`src/rtl/sync_fifo_pkg.sv`:
```
// -----------------------------------------------------------------------------
// sync_fifo_pkg
//   Shared definitions for the parameterised synchronous FIFO:
//     - calc_aw()    : pointer width derived from the FIFO depth
//     - RST_* consts : reset values of the sticky flags and request history
// -----------------------------------------------------------------------------
package sync_fifo_pkg;

    // Pointer width for a power-of-two depth (DEPTH >= 2).
    function automatic int calc_aw(input int depth);
        return $clog2(depth);
    endfunction

    // Sticky error flags come out of reset cleared.
    localparam logic RST_OVERFLOW  = 1'b0;
    localparam logic RST_UNDERFLOW = 1'b0;

    // Request history resets high so a request held through reset is not
    // mistaken for a fresh rising edge when reset releases.
    localparam logic RST_REQ_PREV  = 1'b1;

endpackage

```
`src/rtl/sync_fifo_param_if.sv`:
```
// -----------------------------------------------------------------------------
// sync_fifo_param_if
//   Bus bundle between the FIFO and whoever drives it.
//   master : drives write data, requests and flag clears; observes status
//   slave  : the FIFO itself
//   Signals:
//     wr_data, wr_request, rd_request,
//     clear_overflow_request, clear_underflow_request   (master -> slave)
//     rd_data, empty, full, almost_empty, almost_full,
//     overflow, underflow, count, wr_index, rd_index     (slave -> master)
// -----------------------------------------------------------------------------
interface sync_fifo_param_if
    import sync_fifo_pkg::*;
#(
    parameter int DATA_WIDTH = 8,
    parameter int DEPTH      = 16
);
    localparam int AW = calc_aw(DEPTH);

    logic [DATA_WIDTH-1:0] wr_data;
    logic                  wr_request;
    logic                  rd_request;
    logic                  clear_overflow_request;
    logic                  clear_underflow_request;

    logic [DATA_WIDTH-1:0] rd_data;
    logic                  empty;
    logic                  full;
    logic                  almost_empty;
    logic                  almost_full;
    logic                  overflow;
    logic                  underflow;
    logic [AW:0]           count;
    logic [AW-1:0]         wr_index;
    logic [AW-1:0]         rd_index;

    modport master (
        output wr_data, wr_request, rd_request,
               clear_overflow_request, clear_underflow_request,
        input  rd_data, empty, full, almost_empty, almost_full,
               overflow, underflow, count, wr_index, rd_index
    );

    modport slave (
        input  wr_data, wr_request, rd_request,
               clear_overflow_request, clear_underflow_request,
        output rd_data, empty, full, almost_empty, almost_full,
               overflow, underflow, count, wr_index, rd_index
    );

endinterface

```
`src/rtl/sync_fifo_param_req_edge_detect.sv`:
```
// -----------------------------------------------------------------------------
// req_edge_detect
//   Turns a request into an operation strobe.
//     mode = 1 : pulse on the rising edge of a level request (one op per
//                high period, no added latency)
//     mode = 0 : pulse follows the request (one op per high cycle)
//   Ports:
//     clk    in   clock, rising edge
//     reset  in   synchronous, active-high
//     signal in   raw request
//     mode   in   edge (1) / level (0) select
//     pulse  out  effective strobe
// -----------------------------------------------------------------------------
module req_edge_detect
    import sync_fifo_pkg::*;
(
    input  logic clk,
    input  logic reset,
    input  logic signal,
    input  logic mode,
    output logic pulse
);

    logic r_prev;

    always_ff @(posedge clk) begin
        if (reset) begin
            r_prev <= RST_REQ_PREV;
        end else begin
            r_prev <= signal;
        end
    end

    // Edge detection is combinational against last cycle's sample, so the
    // strobe lands in the same cycle the request first goes high.
    assign pulse = mode ? (signal & ~r_prev) : signal;

endmodule

```
`src/rtl/sync_fifo_param.sv`:
```
// -----------------------------------------------------------------------------
// sync_fifo_param
//   Parameterised synchronous FIFO using all DEPTH entries, with occupancy
//   count, almost-full/almost-empty thresholds, simultaneous read/write,
//   sticky overflow/underflow flags and selectable request mode.
//   Parameters:
//     DATA_WIDTH  word width
//     DEPTH       entries (power of two, >= 2)
//     AF_THRESH   almost_full  when count >= AF_THRESH
//     AE_THRESH   almost_empty when count <= AE_THRESH
//     REQ_EDGE    1: requests act on rising edge, 0: act every high cycle
//   Ports:
//     clk    in   clock, rising edge
//     reset  in   synchronous, active-high
//     bus    slave side of sync_fifo_param_if (data, requests, status)
// -----------------------------------------------------------------------------
module sync_fifo_param
    import sync_fifo_pkg::*;
#(
    parameter int DATA_WIDTH = 8,
    parameter int DEPTH      = 16,
    parameter int AF_THRESH  = DEPTH - 2,
    parameter int AE_THRESH  = 2,
    parameter bit REQ_EDGE   = 1'b1
)(
    input  logic               clk,
    input  logic               reset,
    sync_fifo_param_if.slave   bus
);

    localparam int AW = calc_aw(DEPTH);

    localparam logic [AW:0]   DEPTH_C = (AW+1)'(DEPTH);
    localparam logic [AW:0]   AF_C    = (AW+1)'(AF_THRESH);
    localparam logic [AW:0]   AE_C    = (AW+1)'(AE_THRESH);
    localparam logic [AW:0]   ONE_C   = (AW+1)'(1);
    localparam logic [AW-1:0] PTR_INC = AW'(1);

    // ---------------------------------------------------------------------
    // State
    // ---------------------------------------------------------------------
    logic [DATA_WIDTH-1:0] r_mem [DEPTH];
    logic [AW-1:0]         r_wr_index;
    logic [AW-1:0]         r_rd_index;
    logic [AW:0]           r_count;
    logic                  r_overflow;
    logic                  r_underflow;

    // ---------------------------------------------------------------------
    // Request strobes
    // ---------------------------------------------------------------------
    logic w_wr_pulse;
    logic w_rd_pulse;

    req_edge_detect u_wr_req (
        .clk    (clk),
        .reset  (reset),
        .signal (bus.wr_request),
        .mode   (REQ_EDGE),
        .pulse  (w_wr_pulse)
    );

    req_edge_detect u_rd_req (
        .clk    (clk),
        .reset  (reset),
        .signal (bus.rd_request),
        .mode   (REQ_EDGE),
        .pulse  (w_rd_pulse)
    );

    // ---------------------------------------------------------------------
    // Status and operation qualification
    // ---------------------------------------------------------------------
    logic        w_empty;
    logic        w_full;
    logic        w_do_wr;
    logic        w_do_rd;
    logic        w_set_overflow;
    logic        w_set_underflow;
    logic [AW:0] w_count_nxt;

    assign w_empty = (r_count == '0);
    assign w_full  = (r_count == DEPTH_C);

    // A write into a full FIFO is still accepted when a read frees the head
    // slot in the same cycle. A read of an empty FIFO is never satisfied by
    // a same-cycle write: there is no bypass path.
    assign w_do_wr = w_wr_pulse & (~w_full | w_rd_pulse);
    assign w_do_rd = w_rd_pulse & ~w_empty;

    assign w_set_overflow  = w_wr_pulse & w_full & ~w_rd_pulse;
    assign w_set_underflow = w_rd_pulse & w_empty;

    always_comb begin
        w_count_nxt = r_count;
        if (w_do_wr && !w_do_rd) begin
            w_count_nxt = r_count + ONE_C;
        end else if (!w_do_wr && w_do_rd) begin
            w_count_nxt = r_count - ONE_C;
        end
    end

    // ---------------------------------------------------------------------
    // Storage: no reset so it maps onto distributed RAM. Writes are held off
    // during reset so a request in the reset cycle leaves no trace.
    // ---------------------------------------------------------------------
    always_ff @(posedge clk) begin
        if (w_do_wr && !reset) begin
            r_mem[r_wr_index] <= bus.wr_data;
        end
    end

    // ---------------------------------------------------------------------
    // Pointers and count. Power-of-two depth lets the pointers wrap
    // naturally from DEPTH-1 to 0.
    // ---------------------------------------------------------------------
    always_ff @(posedge clk) begin
        if (reset) begin
            r_wr_index <= '0;
            r_rd_index <= '0;
            r_count    <= '0;
        end else begin
            if (w_do_wr) begin
                r_wr_index <= r_wr_index + PTR_INC;
            end
            if (w_do_rd) begin
                r_rd_index <= r_rd_index + PTR_INC;
            end
            r_count <= w_count_nxt;
        end
    end

    // ---------------------------------------------------------------------
    // Sticky error flags: a set event outranks a same-cycle clear. Clears
    // have no effect on data movement.
    // ---------------------------------------------------------------------
    always_ff @(posedge clk) begin
        if (reset) begin
            r_overflow  <= RST_OVERFLOW;
            r_underflow <= RST_UNDERFLOW;
        end else begin
            if (w_set_overflow) begin
                r_overflow <= 1'b1;
            end else if (bus.clear_overflow_request) begin
                r_overflow <= 1'b0;
            end

            if (w_set_underflow) begin
                r_underflow <= 1'b1;
            end else if (bus.clear_underflow_request) begin
                r_underflow <= 1'b0;
            end
        end
    end

    // ---------------------------------------------------------------------
    // Outputs
    // ---------------------------------------------------------------------
    assign bus.rd_data      = r_mem[r_rd_index];
    assign bus.empty        = w_empty;
    assign bus.full         = w_full;
    assign bus.almost_full  = (r_count >= AF_C);
    assign bus.almost_empty = (r_count <= AE_C);
    assign bus.overflow     = r_overflow;
    assign bus.underflow    = r_underflow;
    assign bus.count        = r_count;
    assign bus.wr_index     = r_wr_index;
    assign bus.rd_index     = r_rd_index;

endmodule

```
`src/flat_wrapper.sv`:
```
// flat-port wrapper written by rule: the top's interface ports become plain ports
module sync_fifo_param_flat import sync_fifo_pkg::*;
#(
    parameter int DATA_WIDTH = 8,
    parameter int DEPTH      = 16,
    parameter int AF_THRESH  = DEPTH - 2,
    parameter int AE_THRESH  = 2,
    parameter bit REQ_EDGE   = 1'b1
)
  (clk, reset, bus_wr_data, bus_wr_request, bus_rd_request, bus_clear_overflow_request, bus_clear_underflow_request, bus_rd_data, bus_empty, bus_full, bus_almost_empty, bus_almost_full, bus_overflow, bus_underflow, bus_count, bus_wr_index, bus_rd_index);
  sync_fifo_param_if #(.DATA_WIDTH(DATA_WIDTH), .DEPTH(DEPTH)) bus_i ();
  input  logic clk;
  input  logic reset;
  input wire logic [$bits(bus_i.wr_data)-1:0] bus_wr_data;
  input wire logic [$bits(bus_i.wr_request)-1:0] bus_wr_request;
  input wire logic [$bits(bus_i.rd_request)-1:0] bus_rd_request;
  input wire logic [$bits(bus_i.clear_overflow_request)-1:0] bus_clear_overflow_request;
  input wire logic [$bits(bus_i.clear_underflow_request)-1:0] bus_clear_underflow_request;
  output wire logic [$bits(bus_i.rd_data)-1:0] bus_rd_data;
  output wire logic [$bits(bus_i.empty)-1:0] bus_empty;
  output wire logic [$bits(bus_i.full)-1:0] bus_full;
  output wire logic [$bits(bus_i.almost_empty)-1:0] bus_almost_empty;
  output wire logic [$bits(bus_i.almost_full)-1:0] bus_almost_full;
  output wire logic [$bits(bus_i.overflow)-1:0] bus_overflow;
  output wire logic [$bits(bus_i.underflow)-1:0] bus_underflow;
  output wire logic [$bits(bus_i.count)-1:0] bus_count;
  output wire logic [$bits(bus_i.wr_index)-1:0] bus_wr_index;
  output wire logic [$bits(bus_i.rd_index)-1:0] bus_rd_index;
  assign bus_i.wr_data = bus_wr_data;
  assign bus_i.wr_request = bus_wr_request;
  assign bus_i.rd_request = bus_rd_request;
  assign bus_i.clear_overflow_request = bus_clear_overflow_request;
  assign bus_i.clear_underflow_request = bus_clear_underflow_request;
  assign bus_rd_data = bus_i.rd_data;
  assign bus_empty = bus_i.empty;
  assign bus_full = bus_i.full;
  assign bus_almost_empty = bus_i.almost_empty;
  assign bus_almost_full = bus_i.almost_full;
  assign bus_overflow = bus_i.overflow;
  assign bus_underflow = bus_i.underflow;
  assign bus_count = bus_i.count;
  assign bus_wr_index = bus_i.wr_index;
  assign bus_rd_index = bus_i.rd_index;
  sync_fifo_param #(.DATA_WIDTH(DATA_WIDTH), .DEPTH(DEPTH), .AF_THRESH(AF_THRESH), .AE_THRESH(AE_THRESH), .REQ_EDGE(REQ_EDGE)) u_core (.clk(clk), .reset(reset), .bus(bus_i));
endmodule
```
`config.mk`:
```
export PLATFORM = ihp-sg13g2
export DESIGN_NAME = sync_fifo_param_flat
export DESIGN_NICKNAME = d
export VERILOG_FILES = /design/src/rtl/sync_fifo_pkg.sv /design/src/rtl/sync_fifo_param_if.sv /design/src/rtl/sync_fifo_param_req_edge_detect.sv /design/src/rtl/sync_fifo_param.sv /design/src/flat_wrapper.sv
export SDC_FILE = /design/constraint.sdc
export NUM_CORES = 1
export LEC_CHECK = 0
export ABC_AREA = 1
export BUFFER_PORTS_ARGS = -buffer_cell sg13g2_buf_2
export CAP_MARGIN = 20
export CORE_ASPECT_RATIO = 0.7
export CORE_MARGIN = 20
export CORE_UTILIZATION = 45
export DETAILED_ROUTE_END_ITERATION = 12
export GPL_TIMING_DRIVEN = 0
export PLACE_DENSITY = 0.69
export SETUP_SLACK_MARGIN = 0.4
export SYNTH_ARGS = -nofsm -noshare
export SYNTH_HDL_FRONTEND = slang
export SYNTH_SLANG_ARGS = --single-unit
```
`constraint.sdc`:
```
create_clock -name clk -period 3.2 [get_ports clk]
set_input_delay 0.48 -clock clk [delete_from_list [all_inputs] [get_ports clk]]
set_output_delay 0.48 -clock clk [all_outputs]
set_load 0.01 [all_outputs]
```
`ihp-sg13g2_excerpts/config.mk`:
```
# Some lines of ihp-sg13g2/config.mk
# The design's config.mk overrides what is set with ?=.
export DONT_USE_CELLS += \
sg13g2_lgcp_1 \
sg13g2_sighold \
sg13g2_slgcp_1 \
sg13g2_dfrbp_2
export IO_PLACER_V ?= Metal2
export IO_PLACER_H ?= Metal3
export MIN_ROUTING_LAYER    ?= Metal2
export MAX_ROUTING_LAYER    ?= Metal5
```
`ihp-sg13g2_excerpts/tech.lef`:
```
# Some lines of ihp-sg13g2/lef/sg13g2_tech.lef
LAYER Metal1
  TYPE ROUTING ;
  DIRECTION HORIZONTAL ;
  PITCH 0.42 ;
  WIDTH 0.16 ;
END Metal1
LAYER Metal2
  TYPE ROUTING ;
  DIRECTION VERTICAL ;
  PITCH 0.48 ;
  WIDTH 0.20 ;
END Metal2
LAYER Metal3
  TYPE ROUTING ;
  DIRECTION HORIZONTAL ;
  PITCH 0.42 ;
  WIDTH 0.20 ;
END Metal3
LAYER Metal4
  TYPE ROUTING ;
  DIRECTION VERTICAL ;
  PITCH 0.48 ;
  WIDTH 0.20 ;
END Metal4
LAYER Metal5
  TYPE ROUTING ;
  DIRECTION HORIZONTAL ;
  PITCH 0.42 ;
  WIDTH 0.20 ;
END Metal5
# Some lines of ihp-sg13g2/lef/sg13g2_stdcell.lef
SITE CoreSite
  CLASS CORE ;
  SIZE 0.48 BY 3.78 ;
END CoreSite
```
`ihp-sg13g2_excerpts/setRC.tcl`:
```
# Some lines of ihp-sg13g2/setRC.tcl
# kohm/um and pF/um, for estimates until the routed wires are extracted.
set_layer_rc -layer Metal2 -resistance 2.53519E-03 -capacitance 1.69121E-04
set_layer_rc -layer Metal3 -resistance 1.54329E-03 -capacitance 1.82832E-04
set_layer_rc -layer Metal4 -resistance 6.31424E-04 -capacitance 1.66454E-04
set_layer_rc -layer Metal5 -resistance 6.84051E-04 -capacitance 8.57431E-05
set_wire_rc -signal -resistance 2.07259E-03 -capacitance 1.73072E-04
set_wire_rc -clock -resistance 2.48603E-03 -capacitance 1.44812E-04
```
`ihp-sg13g2_excerpts/cells.lib`:
```
/* An excerpt, not the whole library; the values are those that the flow read. Cells: for some kinds
   of gate, the type with the most instances after synthesis of run 1. It also covers part of the
   worst setup path after layout of run 1. Delay tables are given for some arcs of that path, cut to
   the rows and columns near its slews and loads. Where several tables fit an arc's edges, the
   slowest sets its delay; tables that set no delay on this path are left out. The other tables are
   samples, cut to their first index points. Everything else is left out. */
/* ihp-sg13g2/lib/sg13g2_stdcell_typ_1p20V_25C.lib */
library (sg13g2_stdcell_typ_1p20V_25C) {
  delay_model : table_lookup;
  capacitive_load_unit (1,pf);
  leakage_power_unit : "1pW";
  time_unit : "1ns";
  voltage_unit : "1V";
  nom_temperature : 25;
  nom_voltage : 1.2;
  operating_conditions (sg13g2_stdcell_typ_1p20V_25C) {
    process : 1;
    temperature : 25;
    voltage : 1.2;
  }
  power_lut_template (POWER_7x7ds1) {
    variable_1 : input_transition_time;
    variable_2 : total_output_net_capacitance;
  }
  lu_table_template (TIMING_DELAY_7x7ds1) {
    variable_1 : input_net_transition;
    variable_2 : total_output_net_capacitance;
  }
  power_lut_template (passive_POWER_7x1ds1) {
    variable_1 : input_transition_time;
  }
  cell (sg13g2_a21oi_1) {
    area : 9.072;
    cell_leakage_power : 114.477;
    pin (Y) {
      direction : "output";
      function : "!((A1*A2)+B1)";
    }
    pin (A1) {
      direction : "input";
      capacitance : 0.00301392;
      rise_capacitance : 0.00298592;
      fall_capacitance : 0.00304192;
    }
    pin (A2) {
      direction : "input";
      capacitance : 0.00304949;
      rise_capacitance : 0.00309582;
      fall_capacitance : 0.00300316;
    }
    pin (B1) {
      direction : "input";
      capacitance : 0.00287829;
      rise_capacitance : 0.0029488;
      fall_capacitance : 0.00280779;
    }
  }
  cell (sg13g2_a22oi_1) {
    area : 10.8486;
    pin (Y) {
      direction : "output";
      function : "!((A1*A2)+(B1*B2))";
      timing () {
        related_pin : "A2";
        timing_sense : negative_unate;
        timing_type : combinational;
        when : "(A1 * B1)";
        cell_rise (TIMING_DELAY_7x7ds1) {
          index_1 ("0.0186, 0.0966, 0.174");
          index_2 ("0.001, 0.0234, 0.039");
          values ( \
            "0.0613914, 0.19217, 0.281642", \
            "0.0914372, 0.225951, 0.315976", \
            "0.110246, 0.254308, 0.345001" \
          );
        }
      }
    }
    pin (A1) {
      direction : "input";
      capacitance : 0.00310361;
      rise_capacitance : 0.00308057;
      fall_capacitance : 0.00312665;
    }
    pin (A2) {
      direction : "input";
      capacitance : 0.00309569;
      rise_capacitance : 0.00314706;
      fall_capacitance : 0.00304433;
    }
    pin (B1) {
      direction : "input";
      capacitance : 0.00303787;
      rise_capacitance : 0.00317505;
      fall_capacitance : 0.0029007;
    }
    pin (B2) {
      direction : "input";
      capacitance : 0.00301539;
      rise_capacitance : 0.00307879;
      fall_capacitance : 0.002952;
    }
  }
  cell (sg13g2_buf_1) {
    area : 7.2576;
    pin (X) {
      direction : "output";
      function : "A";
      timing () {
        related_pin : "A";
        timing_sense : positive_unate;
        timing_type : combinational;
        cell_fall (TIMING_DELAY_7x7ds1) {
          index_1 ("0.0186, 0.0966");
          index_2 ("0.0234, 0.039");
          values ( \
            "0.107891, 0.142774", \
            "0.142136, 0.177085" \
          );
        }
      }
    }
    pin (A) {
      direction : "input";
      capacitance : 0.00226339;
      rise_capacitance : 0.00229273;
      fall_capacitance : 0.00223405;
    }
  }
  cell (sg13g2_buf_2) {
    area : 9.072;
    pin (X) {
      direction : "output";
      function : "A";
      timing () {
        related_pin : "A";
        timing_sense : positive_unate;
        timing_type : combinational;
        cell_rise (TIMING_DELAY_7x7ds1) {
          index_1 ("0.0186, 0.0966, 0.174, 0.3294");
          index_2 ("0.001, 0.0468, 0.078");
          values ( \
            "0.0560683, 0.126202, 0.169967", \
            "0.0935084, 0.164723, 0.20844", \
            "0.117733, 0.190429, 0.234213", \
            "0.152792, 0.229717, 0.272788" \
          );
        }
      }
    }
    pin (A) {
      direction : "input";
      capacitance : 0.00261926;
      rise_capacitance : 0.002663;
      fall_capacitance : 0.00257552;
    }
  }
  cell (sg13g2_dfrbpq_1) {
    area : 48.9888;
    cell_leakage_power : 510.516;
    pin (Q) {
      direction : "output";
      function : "IQ";
      timing () {
        related_pin : "CLK";
        timing_sense : non_unate;
        timing_type : rising_edge;
        cell_fall (TIMING_DELAY_7x7ds1) {
          index_1 ("0.0186, 0.0966");
          index_2 ("0.001, 0.0234");
          values ( \
            "0.154285, 0.209118", \
            "0.191894, 0.246853" \
          );
        }
      }
    }
    pin (CLK) {
      direction : "input";
      capacitance : 0.00276968;
      rise_capacitance : 0.00296935;
      fall_capacitance : 0.00253673;
      internal_power () {
        rise_power (passive_POWER_7x1ds1) {
          index_1 ("0.0186, 0.0966, 0.174");
          values ( \
            "0.0110468, 0.0106605, 0.0106869" \
          );
        }
      }
    }
    pin (D) {
      direction : "input";
      capacitance : 0.00141962;
      rise_capacitance : 0.00140953;
      fall_capacitance : 0.00142972;
    }
    pin (RESET_B) {
      direction : "input";
      capacitance : 0.00508666;
      rise_capacitance : 0.00509659;
      fall_capacitance : 0.00507838;
    }
    ff (IQ,IQN) {
      clear : "RESET_B'";
      clocked_on : "CLK";
      next_state : "D";
    }
  }
  cell (sg13g2_inv_1) {
    area : 5.4432;
    cell_leakage_power : 63.0032;
    pin (Y) {
      direction : "output";
      function : "!(A)";
      timing () {
        related_pin : "A";
        timing_sense : negative_unate;
        timing_type : combinational;
        cell_rise (TIMING_DELAY_7x7ds1) {
          index_1 ("0.0186, 0.0966, 0.174");
          index_2 ("0.001, 0.0234, 0.039");
          values ( \
            "0.0205647, 0.0848969, 0.128137", \
            "0.0398334, 0.127379, 0.172342", \
            "0.0494593, 0.16103, 0.211237" \
          );
        }
      }
    }
    pin (A) {
      direction : "input";
      capacitance : 0.00286745;
      rise_capacitance : 0.0029192;
      fall_capacitance : 0.00281571;
    }
  }
  cell (sg13g2_nand2_1) {
    area : 7.2576;
    cell_leakage_power : 81.2456;
    pin (Y) {
      direction : "output";
      function : "!(A*B)";
    }
    pin (A) {
      direction : "input";
      capacitance : 0.00288593;
      rise_capacitance : 0.00292764;
      fall_capacitance : 0.00284422;
    }
    pin (B) {
      direction : "input";
      capacitance : 0.00297812;
      rise_capacitance : 0.00309603;
      fall_capacitance : 0.0028602;
    }
  }
  cell (sg13g2_nand3_1) {
    area : 9.072;
    pin (Y) {
      direction : "output";
      function : "!(A*B*C)";
      timing () {
        related_pin : "A";
        timing_sense : negative_unate;
        timing_type : combinational;
        cell_rise (TIMING_DELAY_7x7ds1) {
          index_1 ("0.0186, 0.0966, 0.174");
          index_2 ("0.001, 0.0234");
          values ( \
            "0.0256186, 0.0893872", \
            "0.0492942, 0.132368", \
            "0.0610425, 0.166523" \
          );
        }
      }
      timing () {
        related_pin : "B";
        timing_sense : negative_unate;
        timing_type : combinational;
        cell_fall (TIMING_DELAY_7x7ds1) {
          index_1 ("0.0186, 0.0966");
          index_2 ("0.001, 0.0234");
          values ( \
            "0.0533148, 0.188643", \
            "0.0793009, 0.223065" \
          );
        }
      }
    }
    pin (A) {
      direction : "input";
      capacitance : 0.00287977;
      rise_capacitance : 0.00291574;
      fall_capacitance : 0.0028438;
    }
    pin (B) {
      direction : "input";
      capacitance : 0.00300949;
      rise_capacitance : 0.00311491;
      fall_capacitance : 0.00290407;
    }
    pin (C) {
      direction : "input";
      capacitance : 0.00297917;
      rise_capacitance : 0.00310025;
      fall_capacitance : 0.00285809;
    }
  }
  cell (sg13g2_o21ai_1) {
    area : 9.072;
    cell_leakage_power : 126.64;
    pin (Y) {
      direction : "output";
      function : "!((A1+A2)*B1)";
      internal_power () {
        related_pin : "B1";
        rise_power (POWER_7x7ds1) {
          index_1 ("0.0186, 0.0966");
          index_2 ("0.001, 0.0234");
          values ( \
            "0.00172614, 0.00224959", \
            "0.00156982, 0.00200902" \
          );
        }
      }
    }
    pin (A1) {
      direction : "input";
      capacitance : 0.00337155;
      rise_capacitance : 0.00346418;
      fall_capacitance : 0.00327892;
    }
    pin (A2) {
      direction : "input";
      capacitance : 0.0033406;
      rise_capacitance : 0.00352754;
      fall_capacitance : 0.00315366;
    }
    pin (B1) {
      direction : "input";
      capacitance : 0.00320963;
      rise_capacitance : 0.00329962;
      fall_capacitance : 0.00311964;
    }
  }
}
```
### Word-level counts from Yosys, hierarchy flattened

Memories as Yosys holds them, arrays and structs flattened. A register that Yosys moved wholly into a read port is not among the register bits.
Cells that the tools add are included.

| word-level totals | value |
|---|---|
| register bits after elaboration | 17 |
| memory bits (writable) | 128 |
| bits of input ports | 14 |
| output and inout bits | 27 |
| logic and storage cells | 48 |
| memories | 1 |

| operators by class | value |
|---|---|
| add/subtract/negate cells | 4 |
| order comparisons | 2 |
| equal/unequal tests | 1 |
| muxes and demuxes | 10 |
| bitwise operators | 13 |
| reduce and logical (&&, ||, !) cells | 10 |

Memory list:

| name | depth | bits a word | read ports | clocked after memory_dff | wr ports | RTL line | text |
|---|---|---|---|---|---|---|---|
| u_core.r_mem | 16 | 8 | 1 | 1 | 1 | sync_fifo_param.sv:42 | `logic [DATA_WIDTH-1:0] r_mem [DEPTH];` |

Operator list:

| kind | number |
|---|---|
| 5-bit two-way mux | 2 |
| 4-bit by 1-bit adder with 4-bit output, second input constant | 2 |
| 4-bit two-way mux | 2 |
| 1-bit bitwise AND | 7 |
| 1-bit two-way mux | 6 |
| 2-bit nonzero test | 3 |
| 5-bit by 1-bit adder with 5-bit output, second input constant | 1 |
| 5-bit == test, second input constant | 1 |
| 5-bit by 4-bit greater-or-equal comparator with 1-bit output, second input constant | 1 |
| 5-bit by 2-bit <= comparator with 1-bit output, second input constant | 1 |
| 5-bit logical NOT | 1 |
| 1-bit inverter | 5 |
| 5-bit by 1-bit subtractor with 5-bit output, second input constant | 1 |
| 1-bit logical AND | 3 |
| 1-bit logical NOT | 3 |
| 1-bit bitwise OR | 1 |

### Logic depth before layout (Yosys ltp)

Gate-level depths: netlist of run 1.

| depth | value |
|---|---|
| depth in word-level cells | 8 |
| depth in mapped cells | 12 |

### Hierarchy

From an unflattened synthesis of run 1, not the netlist that was laid out.

| unflattened totals | value |
|---|---|
| cell total of the unflattened synthesis | 845 |
| area, all modules | 13174.3 um2 |

By module, submodules not included:

| module | instances | cells each | area each (um2) | seq. area each (um2) |
|---|---|---|---|---|
| sync_fifo_param | 1 | 835 | 12992.8 | 7201.4 |
| req_edge_detect | 2 | 5 | 90.7 | 49.0 |

### Worst setup path after synthesis of run 1

OpenSTA, ideal clock, no wires.

| path | value |
|---|---|
| path kind | input port to flip-flop |
| start point | in bus_rd_request |
| end point | mem u_core.r_mem[7][7] |
| arrival time | 1297 ps |
| setup slack | 1774 ps |
| cell stages on the path | 11 |
| path buffers | 1 |
| cell sequence | inv_4 > nor2_2 > inv_2 > nand3_1 > nand2_2 > nor2_2 > nand2_2 > nor2_2 > nand2_2 > buf_8 > o21ai_1 |

| between the ends | value |
|---|---|
| word-level cells in the longest chain between the ends | 6 |

RTL lines:

| element | RTL line | text |
|---|---|---|
| start, declared | flat_wrapper.sv:16 | `input wire logic [$bits(bus_i.rd_request)-1:0] bus_rd_request;` |
| 1-bit bitwise AND | sync_fifo_param_req_edge_detect.sv:36 | `assign pulse = mode ? (signal & ~r_prev) : signal;` |
| 1-bit bitwise OR | sync_fifo_param.sv:88 | `assign w_do_wr = w_wr_pulse & (~w_full \| w_rd_pulse);` |
| 1-bit bitwise AND | sync_fifo_param.sv:88 |  |
| 1-bit logical AND | sync_fifo_param.sv:108 | `if (w_do_wr && !reset) begin` |
| 1-bit two-way mux | sync_fifo_param.sv:108 |  |
| 1-bit two-way mux (not written as such) | sync_fifo_param.sv:109 | `r_mem[r_wr_index] <= bus.wr_data;` |
| end, declared | sync_fifo_param.sv:42 |  |

No other way between the ends.

### Cells and area after synthesis of run 1, for the excerpt's cell types

Cells by type:

| library cell | number | area (um2) |
|---|---|---|
| nand2_1 | 187 | 1357.2 |
| o21ai_1 | 183 | 1660.2 |
| dfrbpq_1 | 149 | 7299.3 |
| inv_1 | 66 | 359.3 |
| nand3_1 | 60 | 544.3 |
| a21oi_1 | 57 | 517.1 |
| buf_1 | 30 | 217.7 |
| a22oi_1 | 5 | 54.2 |
| buf_2 | 2 | 18.1 |
| types not in the excerpt (16) | 105 | 1175.7 |
| all cells | 844 | 13203.2 |

### Cell delays on the worst setup path of the routed design of run 1

Extracted parasitics: loads include the wires, and delays are computed at the effective capacitance, not at the whole load.

| launch | value |
|---|---|
| path kind | flip-flop to output port |
| launch clock arrival | 0.3675 ns |

Arcs:

| library cell | arc | transitions | wire delay to the input (ns) | input transition (ns) | load (pF) | arc delay (ns) | output arrival (ns) |
|---|---|---|---|---|---|---|---|
| dfrbpq_1 | CLK->Q | rise->fall | 0.0000 | 0.0242 | 0.0121 | 0.1840 | 0.5515 |
| buf_1 | A->X | fall->fall | 0.0003 | 0.0455 | 0.0300 | 0.1344 | 0.6862 |
| inv_1 | A->Y | fall->rise | 0.0003 | 0.0988 | 0.0139 | 0.0910 | 0.7774 |
| buf_1 | A->X | rise->rise | 0.0001 | 0.0768 | 0.0209 | 0.1331 | 0.9107 |
| buf_1 | A->X | rise->rise | 0.0002 | 0.0930 | 0.0644 | 0.2612 | 1.1720 |
| buf_2 | A->X | rise->rise | 0.0005 | 0.2659 | 0.0235 | 0.1754 | 1.3479 |
| buf_1 | A->X | rise->rise | 0.0002 | 0.0643 | 0.0576 | 0.2300 | 1.5782 |
| nand2_1 | A->Y | rise->fall | 0.0013 | 0.2388 | 0.0039 | 0.0929 | 1.6723 |
| nand3_1 | A->Y | fall->rise | 0.0000 | 0.0692 | 0.0081 | 0.0651 | 1.7374 |
| nand3_1 | B->Y | rise->fall | 0.0001 | 0.0801 | 0.0091 | 0.1250 | 1.8624 |
| a22oi_1 | A2->Y | fall->rise | 0.0001 | 0.1053 | 0.0150 | 0.1779 | 2.0404 |
| buf_2 | A->X | rise->rise | 0.0004 | 0.1700 | 0.0124 | 0.1346 | 2.1754 |

| at the end point | value |
|---|---|
| arrival time | 2.1756 ns |
| required time | 2.7200 ns |
| setup slack | 0.5444 ns |

==> impl_results.md, run 1 <==
* CTS tree: built
* Cell count after synthesis at 844
* CTS Hold Bufs at 0
* Endpoint of the most critical register-to-register path: u_core.r_mem[1][7]$_DFFE_PP_
* Layout Skew at 0.00776 ns
* Xor and xnor fraction of the mapped netlist area at 0.110%
* Total wire length at 32,800 um
* Arr. time, crit path at 2.18 ns
* Initial antenna violation count at 0
* Shortest period the worst path allows at 2.66 ns
* Nets@finish at 1,146
* Leading cell type in the layout, fill and taps excluded: sg13g2_nand2_1
* Largest net degree at the start of global routing at 17
* Crit Path Category: reg2out
* Pre-Repair DR Iteration Count at 4
* Max-cap violations at 0
* Unrepaired setup endpoints after global routing: false
* # setup viols final at 0
* Largest family of logic cells by synthesized area: simple AND/OR/NAND/NOR gates
* Die extent in y at 183 um
* Placement row count at 37
* Source of the worst hold timing path: reset
* Final weighted congestion of routability-driven global placement at 0.498
* Max H-tree Level at 5
* Yosys warning count at 1
* Simple-gate share of the synthesized area at 20.2%
* Max-fanout violation count at 1
* Clk Tree Root Cell: sg13g2_buf_8
* DRC Markers at 0
* Worst setup slack after placement at 1.02 ns
* Class of the worst hold path: in2reg
* Global-route wire length before repair at 48,600 um
* FF-to-FF path depth at 11
* Number of gates resized after CTS at 0
* Number of pins exceeding their max-slew limit in the final report at 0
* Violated checks: max-fanout violations
* Routed wl Metal4 at 1600 um
* DR WL/cell at 28.8 um
* Worst-case hold path end point: u_core.bus.count[4]$_SDFFE_PP0P_
* Metal3 wire length at 16,300 um
* Crit path required time at 2.72 ns
* Final total negative setup slack at 0 ns
* Routed length on Metal2 at 14,400 um
* Remaining global-route overflow at 0
* Highest-count cells in the layout ignoring fill and taps: sg13g2_nand2_1 (187), sg13g2_o21ai_1 (183), sg13g2_dfrbpq_1 (149), sg13g2_tiehi (149), sg13g2_buf_1 (80)
* Fill count at 1,556
* Core box area at 28,600 sq um
* Netlist Area Pre-Place at 13,200 sq um
* Hold violation count in the final report at 0
* Horizontal die dimension at 245 um
* Starting density of the core at 46.2%
* Post-Syn Area per Cell at 15.6 sq um
* Final Power at 0.00506 W
* Worst Hold Path Cells at 2
* Areal power density over the cells at 305 nW/um^2
* Ant diodes at 0
* Detail-routed via count per cell at 5.81
* Count of inserted tapcells at 0
* Slew HR at 85.9%
* Total GRT Usage at 9.87%
* Crit path max fanout at 8
* Sequential share of the synthesized area at 55.3%
* ANT nets after route at 0
* Period utilization at 83.0%
* Clock tree buffer depth at 3
* Relative area change from synthesis to final layout at 25.4%
* Port buffer count at 39
* Number of distinct library cell variants in the gate-level netlist after synthesis at 25
* R2R Path Start: u_core.bus.count[0]$_SDFFE_PP0P_
* Maximum clock frequency at 377 MHz
* Synthesized flop and latch total at 149
* Status: finished, violations left
* Via count of the first global-routing pass at 6,756
* Proportion of layout cells with a drive suffix above 1 at 13.4%
* Clock buffer count from CTS at 49
* Area of the die at 44,900 sq um
* Compound-Gate Fraction of Synth Area at 16.9%
* Routed vias at 6,628
* Total half-perimeter wirelength after legalization and detailed placement at 25,300 um
* Clock-pin slew on the worst setup and hold paths at 0.03 ns
* Peak supply drop at 5.70 mV
* Final standard cell utilization of the core at 57.9%
* Type of element capturing the critical path: output port
* Top-level I/O count at 41
* Leakage power of the design at 844 nW
* Post-CTS setup repair buffer count at 0
* Iteration-0 DRC Markers at 381
* Later-pin clock latency in the skew report at 0.37 ns
* Post-route worst setup slack at 0.544 ns
* Worst Setup Start Kind: flip-flop
* Reg2Reg Setup Slack at 1.55 ns
* Mux share of post-synthesis cell area at 0%
* TritonCTS sink count at 149
* Measured slew at the worst slew-check pin at 0.353 ns
==> stage by stage <==
step	hold WS [ns]	area (sq um)	std cells
floorplan	0.266	14300	992
global placement	0.277	14600	1031
detailed placement	0.281	15000	1081
CTS	0.211	16600	1141
global route	0.211	16600	1141
finish	0.232	16600	1141
==> power breakdown <==
part | internal [W] | switching, W | total, W
Sequential | 0.00260 | 0.0000231 | 0.00262
Combinational | 0.0000945 | 0.000182 | 0.000276
Clock | 0.00149 | 0.000665 | 0.00216
Total | 0.00419 | 0.000870 | 0.00506
==> Yosys cell counts, drive strengths merged <==
library cell	number	share of area, %
xnor2	1	0.11
o21ai	183	13
nand2	210	12
a22oi	5	0.41
nor2b	5	0.37
buf	51	4.2
a21oi	57	3.9
nor2	21	1.4
and2	6	0.41
nand3	60	4.1
inv	73	3.2
nand2b	9	0.62
dfrbpq	149	55
tiehi	1	0.055
nor3	13	1.2
==> sequential cells by signal, summed over array words and instances (netlist names), named ones only <==
| register | flops |
|---|---|
| u_core.r_mem | 128 |
| u_core.bus.rd_index | 4 |
| u_core.u_wr_req.r_prev | 1 |
| u_core.bus.wr_index | 4 |
| u_core.u_rd_req.r_prev | 1 |
| u_core.bus.overflow | 1 |
| u_core.bus.underflow | 1 |
| u_core.bus.count | 5 |
==> routing by layer <==
| metal | part of all wire [%] | GRT usage [%] |
|---|---|---|
| Metal5 | 1.6 | 0.368 |
| Metal3 | 50 | 18.2 |
| Metal4 | 4.9 | 0.263 |
| Metal2 | 44 | 20.8 |
==> cell type report <==
class	instances	area (sq um)	area share, %
clock buffer	49	1500	9.08
sequential	149	7300	44.1
timing repair buffer	89	717	4.33
tie	149	1080	6.53
buffer	51	561	3.39
clock inverter	11	59.9	0.362
inverter	73	417	2.52
multi-input combinational	570	4920	29.7
==> logic make-up after synthesis <==
family                    count (synthesis)
AOI/OAI and AO/OA                       245
xor gates and xnor gates                  1
buffers and inverters                   124
DFF                                     149
other                                     1
and+or+nand+nor                         324
==> critical path, cell delays in order (launching register included) <==
cell             delay (ns)
sg13g2_dfrbpq_1        0.18
sg13g2_buf_1           0.13
sg13g2_inv_1           0.09
sg13g2_buf_1           0.13
sg13g2_buf_1           0.26
sg13g2_buf_2           0.18
sg13g2_buf_1           0.23
sg13g2_nand2_1         0.09
sg13g2_nand3_1         0.07
sg13g2_nand3_1         0.12
sg13g2_a22oi_1         0.18
sg13g2_buf_2           0.13
==> worst max-delay path by stage <==
stage / startpoint / slack (ns) / depth (start not counted) / to
4_1_cts: flip-flop / 0.64 / 11 / bus_rd_data[0]
6_report: flip-flop / 0.54 / 11 / bus_rd_data[4]
3_5_place_dp: reset / 1.02 / 10 / u_core.r_mem[1][7]$_DFFE_PP_
3_3_place_gp: flip-flop / 1.25 / 9 / bus_rd_data[7]
2_1_floorplan: bus_rd_request / 1.77 / 11 / u_core.r_mem[7][7]$_DFFE_PP_
5_1_grt: flip-flop / 0.46 / 11 / bus_rd_data[4]
(Power assumes the default switching activity.)
==> run 2, diff against run 1 <==
--- a/config.mk
+++ b/config.mk
@@ -13,7 +13,7 @@
 export CORE_UTILIZATION = 45
 export DETAILED_ROUTE_END_ITERATION = 12
 export GPL_TIMING_DRIVEN = 0
-export PLACE_DENSITY = 0.69
+export PLACE_DENSITY = 0.71
 export SETUP_SLACK_MARGIN = 0.4
 export SYNTH_ARGS = -nofsm -noshare
 export SYNTH_HDL_FRONTEND = slang
==> constraint.sdc (replaced) <==
create_clock -name clk -period 2.3 [get_ports clk]
set_input_delay 0.345 -clock clk [delete_from_list [all_inputs] [get_ports clk]]
set_output_delay 0.345 -clock clk [all_outputs]
set_load 0.01 [all_outputs]
==> run 2 against run 1 <==
  * The run still ends with max-fanout violations unresolved
  * Clock skew hardly changed
  * Critical path type unchanged
  * Via count is 0.57% lower
  * Non-clock buffer count is 3 higher
  * Die area stayed put
  * Critical path depth is 3 lower
  * Power is 39% higher
  * Highest routed layer unchanged
  * Register-to-register slack worse by 0.95 ns
  * Cell count is 0.26% higher
  * Combinational power is 40% higher
  * Final area is 3.0% higher
  * Worst hold slack worse by 0.14 ns
==> impl_results.md, run 2 (same netlist as run 1, synthesis figures left out) <==
* Nets@finish at 1,149 (+0.26%)
* Count of inserted tapcells at 0 (unchanged)
* Clock-pin slew on the worst setup and hold paths at 0.03 ns (about the same)
* Ant diodes at 0 (unchanged)
* Type of element capturing the critical path: output port
* Cell at the slowest stage of the critical path: sg13g2_dfrbpq_2
* Fill count at 1,511 (-2.9%)
* Later-pin clock latency in the skew report at 0.37 ns (about the same)
* Post-route worst setup slack at 0.385 ns (-0.160 ns)
* FF-to-FF path depth at 11 (unchanged)
* Internal power consumption at 0.00583 W (+39%)
* Die extent in y at 183 um (unchanged)
* Proportion of layout cells with a drive suffix above 1 at 16.7% (+3.3 points)
* Status: finished, violations left
* Reg2Reg Setup Slack at 0.60 ns (-0.95 ns)
* Largest register FFs at 128 (unchanged)
* Largest net degree at the start of global routing at 17 (unchanged)
* Clock tree buffer depth at 3 (unchanged)
* Max-cap violations at 0 (unchanged)
* Global-route wire length before repair at 47,500 um (-2.3%)
* Max-fanout violation count at 1 (unchanged)
* Areal power density over the cells at 413 nW/um^2 (+35%)
* Relative area change from synthesis to final layout at 29.1%
* Crit Path Category: reg2out
* Class of the worst hold path: in2reg
* Peak supply drop at 7.03 mV (+23%)
* R2R Path Start: u_core.bus.count[0]$_SDFFE_PP0P_
* Measured slew at the worst slew-check pin at 0.418 ns (+0.0653 ns)
* CTS tree: built
* Crit path required time at 1.96 ns (-0.76 ns)
* Max H-tree Level at 5 (unchanged)
* Initial antenna violation count at 0 (unchanged)
* Cells traversed along the worst timing path: buf_8 -> buf_1 -> buf_2 -> o21ai_1 -> nand3_1 -> nand3_1 -> nand2_1 -> buf_2
* Core box area at 28,600 sq um (unchanged)
* DR WL/cell at 28.2 um (-2.1%)
* CTS Hold Bufs at 0 (unchanged)
* Metal3 wire length at 16,200 um (-0.77%)
* DRC Markers at 0 (unchanged)
* Share of total power in sequential cells at 51.8% (about the same)
* Period utilization at 83.3%
* Switching part of the total power at 17.2% (-0.045 points)
* Via count of the first global-routing pass at 6,580 (-2.6%)
* Crit path max fanout at 8 (unchanged)
* Port buffer count at 39 (unchanged)
* Unrepaired setup endpoints after global routing: true
* TritonCTS sink count at 149 (unchanged)
* Worst Setup Start Kind: flip-flop
* Violated checks: max-fanout violations
* Pre-Repair DR Iteration Count at 5 (+1)
* Final Power at 0.00704 W (+39%)
* Arr. time, crit path at 1.57 ns (-0.61 ns)
* Biggest regs: u_core.r_mem: 128 flops, u_core.bus.count: 5 flops
* Worst path bufs/invs at 4 (-3)
* Worst setup slack after placement at 0.256 ns (-0.767 ns)
* Total half-perimeter wirelength after legalization and detailed placement at 24,700 um (-2.3%)
* Detail-routed via count per cell at 5.76 (-0.83%)
* Area of the die at 44,900 sq um (unchanged)
* Horizontal die dimension at 245 um (unchanged)
* End point of the critical path: bus_rd_data[3]
* Relative contribution of combinational cells to total power at 5.5% (about the same)
* Final weighted congestion of routability-driven global placement at 0.508 (+2.1%)
* Top-level I/O count at 41 (unchanged)
* Total GRT Usage at 9.59% (-0.28 points)
* Placement row count at 37 (unchanged)
* Net switching component of the power at 0.00121 W (+39%)
* Register containing the most flip-flops in the final layout: u_core.r_mem
* Total wire length at 32,200 um (-1.8%)
* ANT nets after route at 0 (unchanged)
* Slew HR at 83.3% (-2.6 points)
* Final total negative setup slack at 0 ns (unchanged)
* Maximum clock frequency at 522 MHz
* Clk Tree Root Cell: sg13g2_buf_8
* Maximum cell stage delay along the critical path at 0.19 ns (-0.07 ns)
* Shortest period the worst path allows at 1.92 ns
* Remaining global-route overflow at 0 (unchanged)
* Highest-count cells in the layout ignoring fill and taps: sg13g2_nand2_1 (186), sg13g2_o21ai_1 (183), sg13g2_tiehi (149), sg13g2_dfrbpq_1 (148), sg13g2_inv_1 (75)
* Iteration-0 DRC Markers at 410 (+7.6%)
* Layout Skew at 0.00749 ns (-0.000278 ns)
* Worst hold slack after final layout at 0.0972 ns (-0.135 ns)
* Leading cell type in the layout, fill and taps excluded: sg13g2_nand2_1
* Routed length on Metal2 at 14,300 um (-0.44%)
* Largest delay share family, worst path: buffers and inverters
* Endpoint of the most critical register-to-register path: u_core.r_mem[5][7]$_DFFE_PP_
* Number of pins exceeding their max-slew limit in the final report at 0 (unchanged)
* Clock network fraction of design power at 42.6% (about the same)
* Routed wl Metal4 at 1320 um (-18%)
* Starting density of the core at 46.2% (unchanged)
* Clock buffer count from CTS at 49 (unchanged)
* Hold violation count in the final report at 0 (unchanged)
* Routed vias at 6,590 (-0.57%)
* Total number of cells along the worst setup path at 8 (-3)
* # setup viols final at 0 (unchanged)
* Leakage power of the design at 829 nW (-1.8%)
==> run 2: changes by cell type in the layout (fill, tap and decap cells not counted), sizes merged <==
cell and change:
buf +3
==> run 2: layout make-up <==
| class | instances | area [sq um] | area share [%] |
|---|---|---|---|
| Sequential cell | 149 | 7300 | 42.8 |
| Inverter | 73 | 435 | 2.55 |
| Tie cell | 149 | 1080 | 6.34 |
| Clock inverter | 11 | 59.9 | 0.351 |
| Timing Repair Buffer | 92 | 1040 | 6.10 |
| Multi-Input combinational cell | 570 | 4930 | 28.9 |
| Clock buffer | 49 | 1500 | 8.82 |
| Buffer | 51 | 699 | 4.10 |
==> run 2: worst min path at each step <==
stage	startpoint	to	slack (ns)	cells after the start
after floorplan	u_core.r_mem[12][3]$_DFFE_PP_	u_core.r_mem[12][3]$_DFFE_PP_	0.27	2
after global placement	u_core.r_mem[2][5]$_DFFE_PP_	u_core.r_mem[2][5]$_DFFE_PP_	0.28	2
after detailed placement	u_core.r_mem[2][5]$_DFFE_PP_	u_core.r_mem[2][5]$_DFFE_PP_	0.28	2
after CTS	reset	u_core.bus.count[4]$_SDFFE_PP0P_	0.08	2
after global routing	reset	u_core.bus.count[4]$_SDFFE_PP0P_	0.08	2
final	reset	u_core.bus.count[4]$_SDFFE_PP0P_	0.1	2
==> run 2: metrics by stage <==
step / std cells / instance area (sq um) / utilization (%)
2_1_floorplan: 992 / 14300 / -
3_3_place_gp: 1031 / 14600 / 51.2
3_5_place_dp: 1081 / 15000 / 52.4
4_1_cts: 1141 / 16700 / 58.5
5_1_grt: 1144 / 17000 / 59.6
6_report: 1144 / 17000 / 59.6
==> run 2: power groups by stage <==
| stage | registers (W) | logic, W | clock network (W) |
|---|---|---|---|
| finish | 0.00365 | 0.000387 | 0.00300 |
| floorplan | 0.00367 | 0.000226 | 0 |
| global route | 0.00365 | 0.000430 | 0.00314 |
| CTS | 0.00365 | 0.000373 | 0.00301 |
| detailed placement | 0.00368 | 0.000367 | 0 |
| global placement | 0.00368 | 0.000349 | 0 |
==> run 2: layer usage <==
metal / track usage (%) / vias up / part of all wire, %
Metal1: - / 3361 / -
Metal2: 20.1 / 2945 / 45
Metal3: 18.2 / 257 / 50
Metal4: 0.0486 / 27 / 4.1
Metal5: 0.0783 / - / 1.3
==> run 2: worst reg2reg max path, stage by stage (launching register included) <==
cell	delay, ns
sg13g2_dfrbpq_1	0.22
sg13g2_buf_16	0.10
sg13g2_nor2_2	0.05
sg13g2_nand2_2	0.05
sg13g2_nor3_2	0.04
sg13g2_nor2b_2	0.07
sg13g2_nand2_2	0.09
sg13g2_nor3_2	0.30
sg13g2_nand2_2	0.22
sg13g2_buf_4	0.13
sg13g2_buf_1	0.15
sg13g2_o21ai_1	0.14
==> run 2: what timing repair did <==
action                                  CTS  global route
cloned                                    0             0
resized for setup                        40            39
pin swaps                                 5            23
setup buffers                             0             3
endpoints found under the setup margin    8             8
==> run 3, diff against run 2 <==
==> constraint.sdc (replaced) <==
create_clock -name clk -period 1.59 [get_ports clk]
set_input_delay 0.2385 -clock clk [delete_from_list [all_inputs] [get_ports clk]]
set_output_delay 0.2385 -clock clk [all_outputs]
set_load 0.01 [all_outputs]
==> run 3 against run 2 <==
  * The run ends with max-fanout violations, negative setup slack unresolved
  * Sequential share of layout area decreased by 5.7 points
  * Power grew 47%
  * Wire length up 16%
  * Final area is 16% higher
  * Clock power rose by 45%
  * First-iteration DRC count is 58% higher
  * Clock skew grew 0.0036 ns
  * Critical endpoint is now bus_rd_data[7]
  * Highest routed layer unchanged
==> impl_results.md, run 3 (same netlist as run 1, synthesis figures left out) <==
* R2R Path Start: u_core.bus.count[0]$_SDFFE_PP0P_
* FF-to-FF path depth at 18 (+7)
* Highest-count cells in the layout ignoring fill and taps: sg13g2_o21ai_1 (183), sg13g2_tiehi (149), sg13g2_dfrbpq_1 (143), sg13g2_nand2_1 (139), sg13g2_buf_8 (93)
* Slew HR at 80.7% (-2.7 points)
* Max-fanout violation count at 1 (unchanged)
* Layout Skew at 0.0111 ns (+0.00361 ns)
* Core box area at 28,600 sq um (unchanged)
* Total GRT Usage at 10.8% (+1.2 points)
* Areal power density over the cells at 527 nW/um^2 (+28%)
* Worst hold slack after final layout at 0.0375 ns (-0.0597 ns)
* Placement row count at 37 (unchanged)
* Shortest period the worst path allows at 1.82 ns
* Total half-perimeter wirelength after legalization and detailed placement at 24,800 um (+0.47%)
* Crit path required time at 1.35 ns (-0.61 ns)
* Leading cell type in the layout, fill and taps excluded: sg13g2_o21ai_1
* Starting density of the core at 46.2% (unchanged)
* Source of the worst hold timing path: bus_rd_request
* Detail-routed via count per cell at 5.91 (+2.6%)
* Internal power consumption at 0.00854 W (+46%)
* Remaining global-route overflow at 0 (unchanged)
* Final weighted congestion of routability-driven global placement at 0.488 (-4.1%)
* Type of element capturing the critical path: output port
* Clock buffer count from CTS at 49 (unchanged)
* Ant diodes at 0 (unchanged)
* Relative contribution of combinational cells to total power at 7.0% (+1.5 points)
* Worst Hold Path Cells at 3 (+1)
* Net switching component of the power at 0.00183 W (+52%)
* Arr. time, crit path at 1.58 ns (about the same)
* Die extent in y at 183 um (unchanged)
* Measured slew at the worst slew-check pin at 0.485 ns (+0.0668 ns)
* ANT nets after route at 0 (unchanged)
* Crit path max fanout at 8 (unchanged)
* Later-pin clock latency in the skew report at 0.38 ns (about the same)
* Leakage power of the design at 745 nW (-10%)
* Clock network fraction of design power at 42.1% (-0.5 points)
* Peak supply drop at 6.40 mV (-8.9%)
* Max H-tree Level at 5 (unchanged)
* Switching part of the total power at 17.7% (+0.51 points)
* Biggest regs: u_core.r_mem: 128 flops, u_core.bus.count: 5 flops
* Violated checks: max-fanout violations, negative setup slack
* Global-route wire length before repair at 53,500 um (+13%)
* Clk Tree Root Cell: sg13g2_buf_8
* Pre-Repair DR Iteration Count at 4 (-1)
* Status: finished, violations left
* Via count of the first global-routing pass at 7,155 (+8.7%)
* Class of the worst hold path: in2reg
* Period utilization at 115%
* DRC Markers at 0 (unchanged)
* Unrepaired setup endpoints after global routing: true
* Count of inserted tapcells at 0 (unchanged)
* Number of pins exceeding their max-slew limit in the final report at 0 (unchanged)
* Register containing the most flip-flops in the final layout: u_core.r_mem
* Reg2Reg Setup Slack at 0.03 ns (-0.57 ns)
* Largest net degree at the start of global routing at 17 (unchanged)
* Nets@finish at 1,252 (+9.0%)
* # setup viols final at 8 (+8)
* CTS tree: built
* Hold violation count in the final report at 0 (unchanged)
* Worst-case hold path end point: u_core.u_rd_req.r_prev$_SDFF_PP1_
* Crit Path Category: reg2out
* Area of the die at 44,900 sq um (unchanged)
* Post-route worst setup slack at -0.233 ns (-0.618 ns)
* Worst Setup Start Kind: flip-flop
* Iteration-0 DRC Markers at 647 (+58%)
* Max-cap violations at 0 (unchanged)
* Routed vias at 7,373 (+12%)
* Proportion of layout cells with a drive suffix above 1 at 27.7% (+11 points)
* Horizontal die dimension at 245 um (unchanged)
* Clock-pin slew on the worst setup and hold paths at 0.02 ns (about the same)
* Initial antenna violation count at 0 (unchanged)
* Endpoint of the most critical register-to-register path: u_core.bus.wr_index[3]$_SDFFE_PP0P_
* Largest register FFs at 128 (unchanged)
* Top-level I/O count at 41 (unchanged)
* Relative area change from synthesis to final layout at 49.2%
* TritonCTS sink count at 149 (unchanged)
* Maximum clock frequency at 549 MHz
* Clock tree buffer depth at 3 (unchanged)
* Placed Instances at 1,081 (unchanged)
* Fill count at 1,244 (-18%)
* Port buffer count at 39 (unchanged)
* Total wire length at 37,500 um (+16%)
* Share of total power in sequential cells at 51.0% (-0.8 points)
* Non-Filler Instances at 1,247 (+9.0%)
* DR WL/cell at 30.1 um (+6.8%)
## run 3: cell types whose count changed in the layout (fill, tap and decap cells not counted), moves of 21 or more
cell,previous run,this run
sg13g2_buf_8,46,93
sg13g2_nand2_2,24,71
sg13g2_buf_2,51,72
sg13g2_nand2_1,186,139
sg13g2_buf_1,50,72
sg13g2_buf_16,22,45
## run 3: timing repair
item                                    in CTS  in global routing
hold buffers                                 1                  0
endpoints found under the hold margin        1                  0
endpoints found under the setup margin     151                157
setup buffers                               76                 29
resized for setup                          259                 81
pin swaps                                   31                 32
## run 3: metal layers
layer | share of wire [%] | up-vias | track usage, % | wire [um]
Metal1 | - | 3578 | - | -
Metal2 | 45 | 3285 | 23.3 | 16800
Metal3 | 46 | 463 | 19.2 | 17200
Metal5 | 1.8 | - | 0.454 | 679
Metal4 | 7.6 | 47 | 0.379 | 2850
## run 3: how the worst max path moves through the flow
| stage | to | cells after the start |
|---|---|---|
| 3_5_place_dp | bus_rd_data[7] | 11 |
| 6_report | bus_rd_data[7] | 10 |
| 3_3_place_gp | bus_rd_data[7] | 9 |
| 2_1_floorplan | u_core.r_mem[7][7]$_DFFE_PP_ | 11 |
| 4_1_cts | bus_rd_data[6] | 8 |
| 5_1_grt | bus_rd_data[3] | 11 |
## run 3: power groups by stage
stage | clock (W) | sequential, W | combinational (W)
after global placement | 0 | 0.00532 | 0.000510
after CTS | 0.00435 | 0.00528 | 0.000638
after floorplan | 0 | 0.00531 | 0.000326
after global routing | 0.00455 | 0.00529 | 0.000784
final | 0.00436 | 0.00529 | 0.000721
after detailed placement | 0 | 0.00532 | 0.000533
## run 3: metrics by stage
step	worst slack (ns)	total power (W)	utilization (%)	TNS (ns)	cell area, sq um
after global placement	-0.107	0.00583	51.2	-0.390	14600
final	-0.233	0.0104	68.9	-1.40	19700
after detailed placement	-0.458	0.00585	52.4	-25.79	15000
after global routing	-0.285	0.0106	68.9	-2.16	19700
after CTS	-0.159	0.0103	66.5	-1.08	19000
after floorplan	0.406	0.00564	-	0	14300
## run 3: layout make-up
class                           instances  area, sq um  share of cell area, %
Sequential cell                       149         7310                   37.1
Multi-Input combinational cell        570         5190                   26.4
Timing Repair Buffer                  195         3230                   16.4
Clock buffer                           49         1500                   7.64
Tie cell                              149         1080                   5.49
Buffer                                 51          869                   4.41
Inverter                               73          448                   2.28
Clock inverter                         11         59.9                  0.304
## run 3: worst max-delay path, stage by stage (launching register included)
cell,delay [ns]
sg13g2_dfrbpq_2,0.19
sg13g2_buf_8,0.09
sg13g2_inv_8,0.03
sg13g2_buf_16,0.07
sg13g2_buf_16,0.07
sg13g2_buf_16,0.07
sg13g2_buf_16,0.07
sg13g2_o21ai_1,0.13
sg13g2_nand3_1,0.14
sg13g2_a22oi_1,0.19
sg13g2_buf_2,0.14
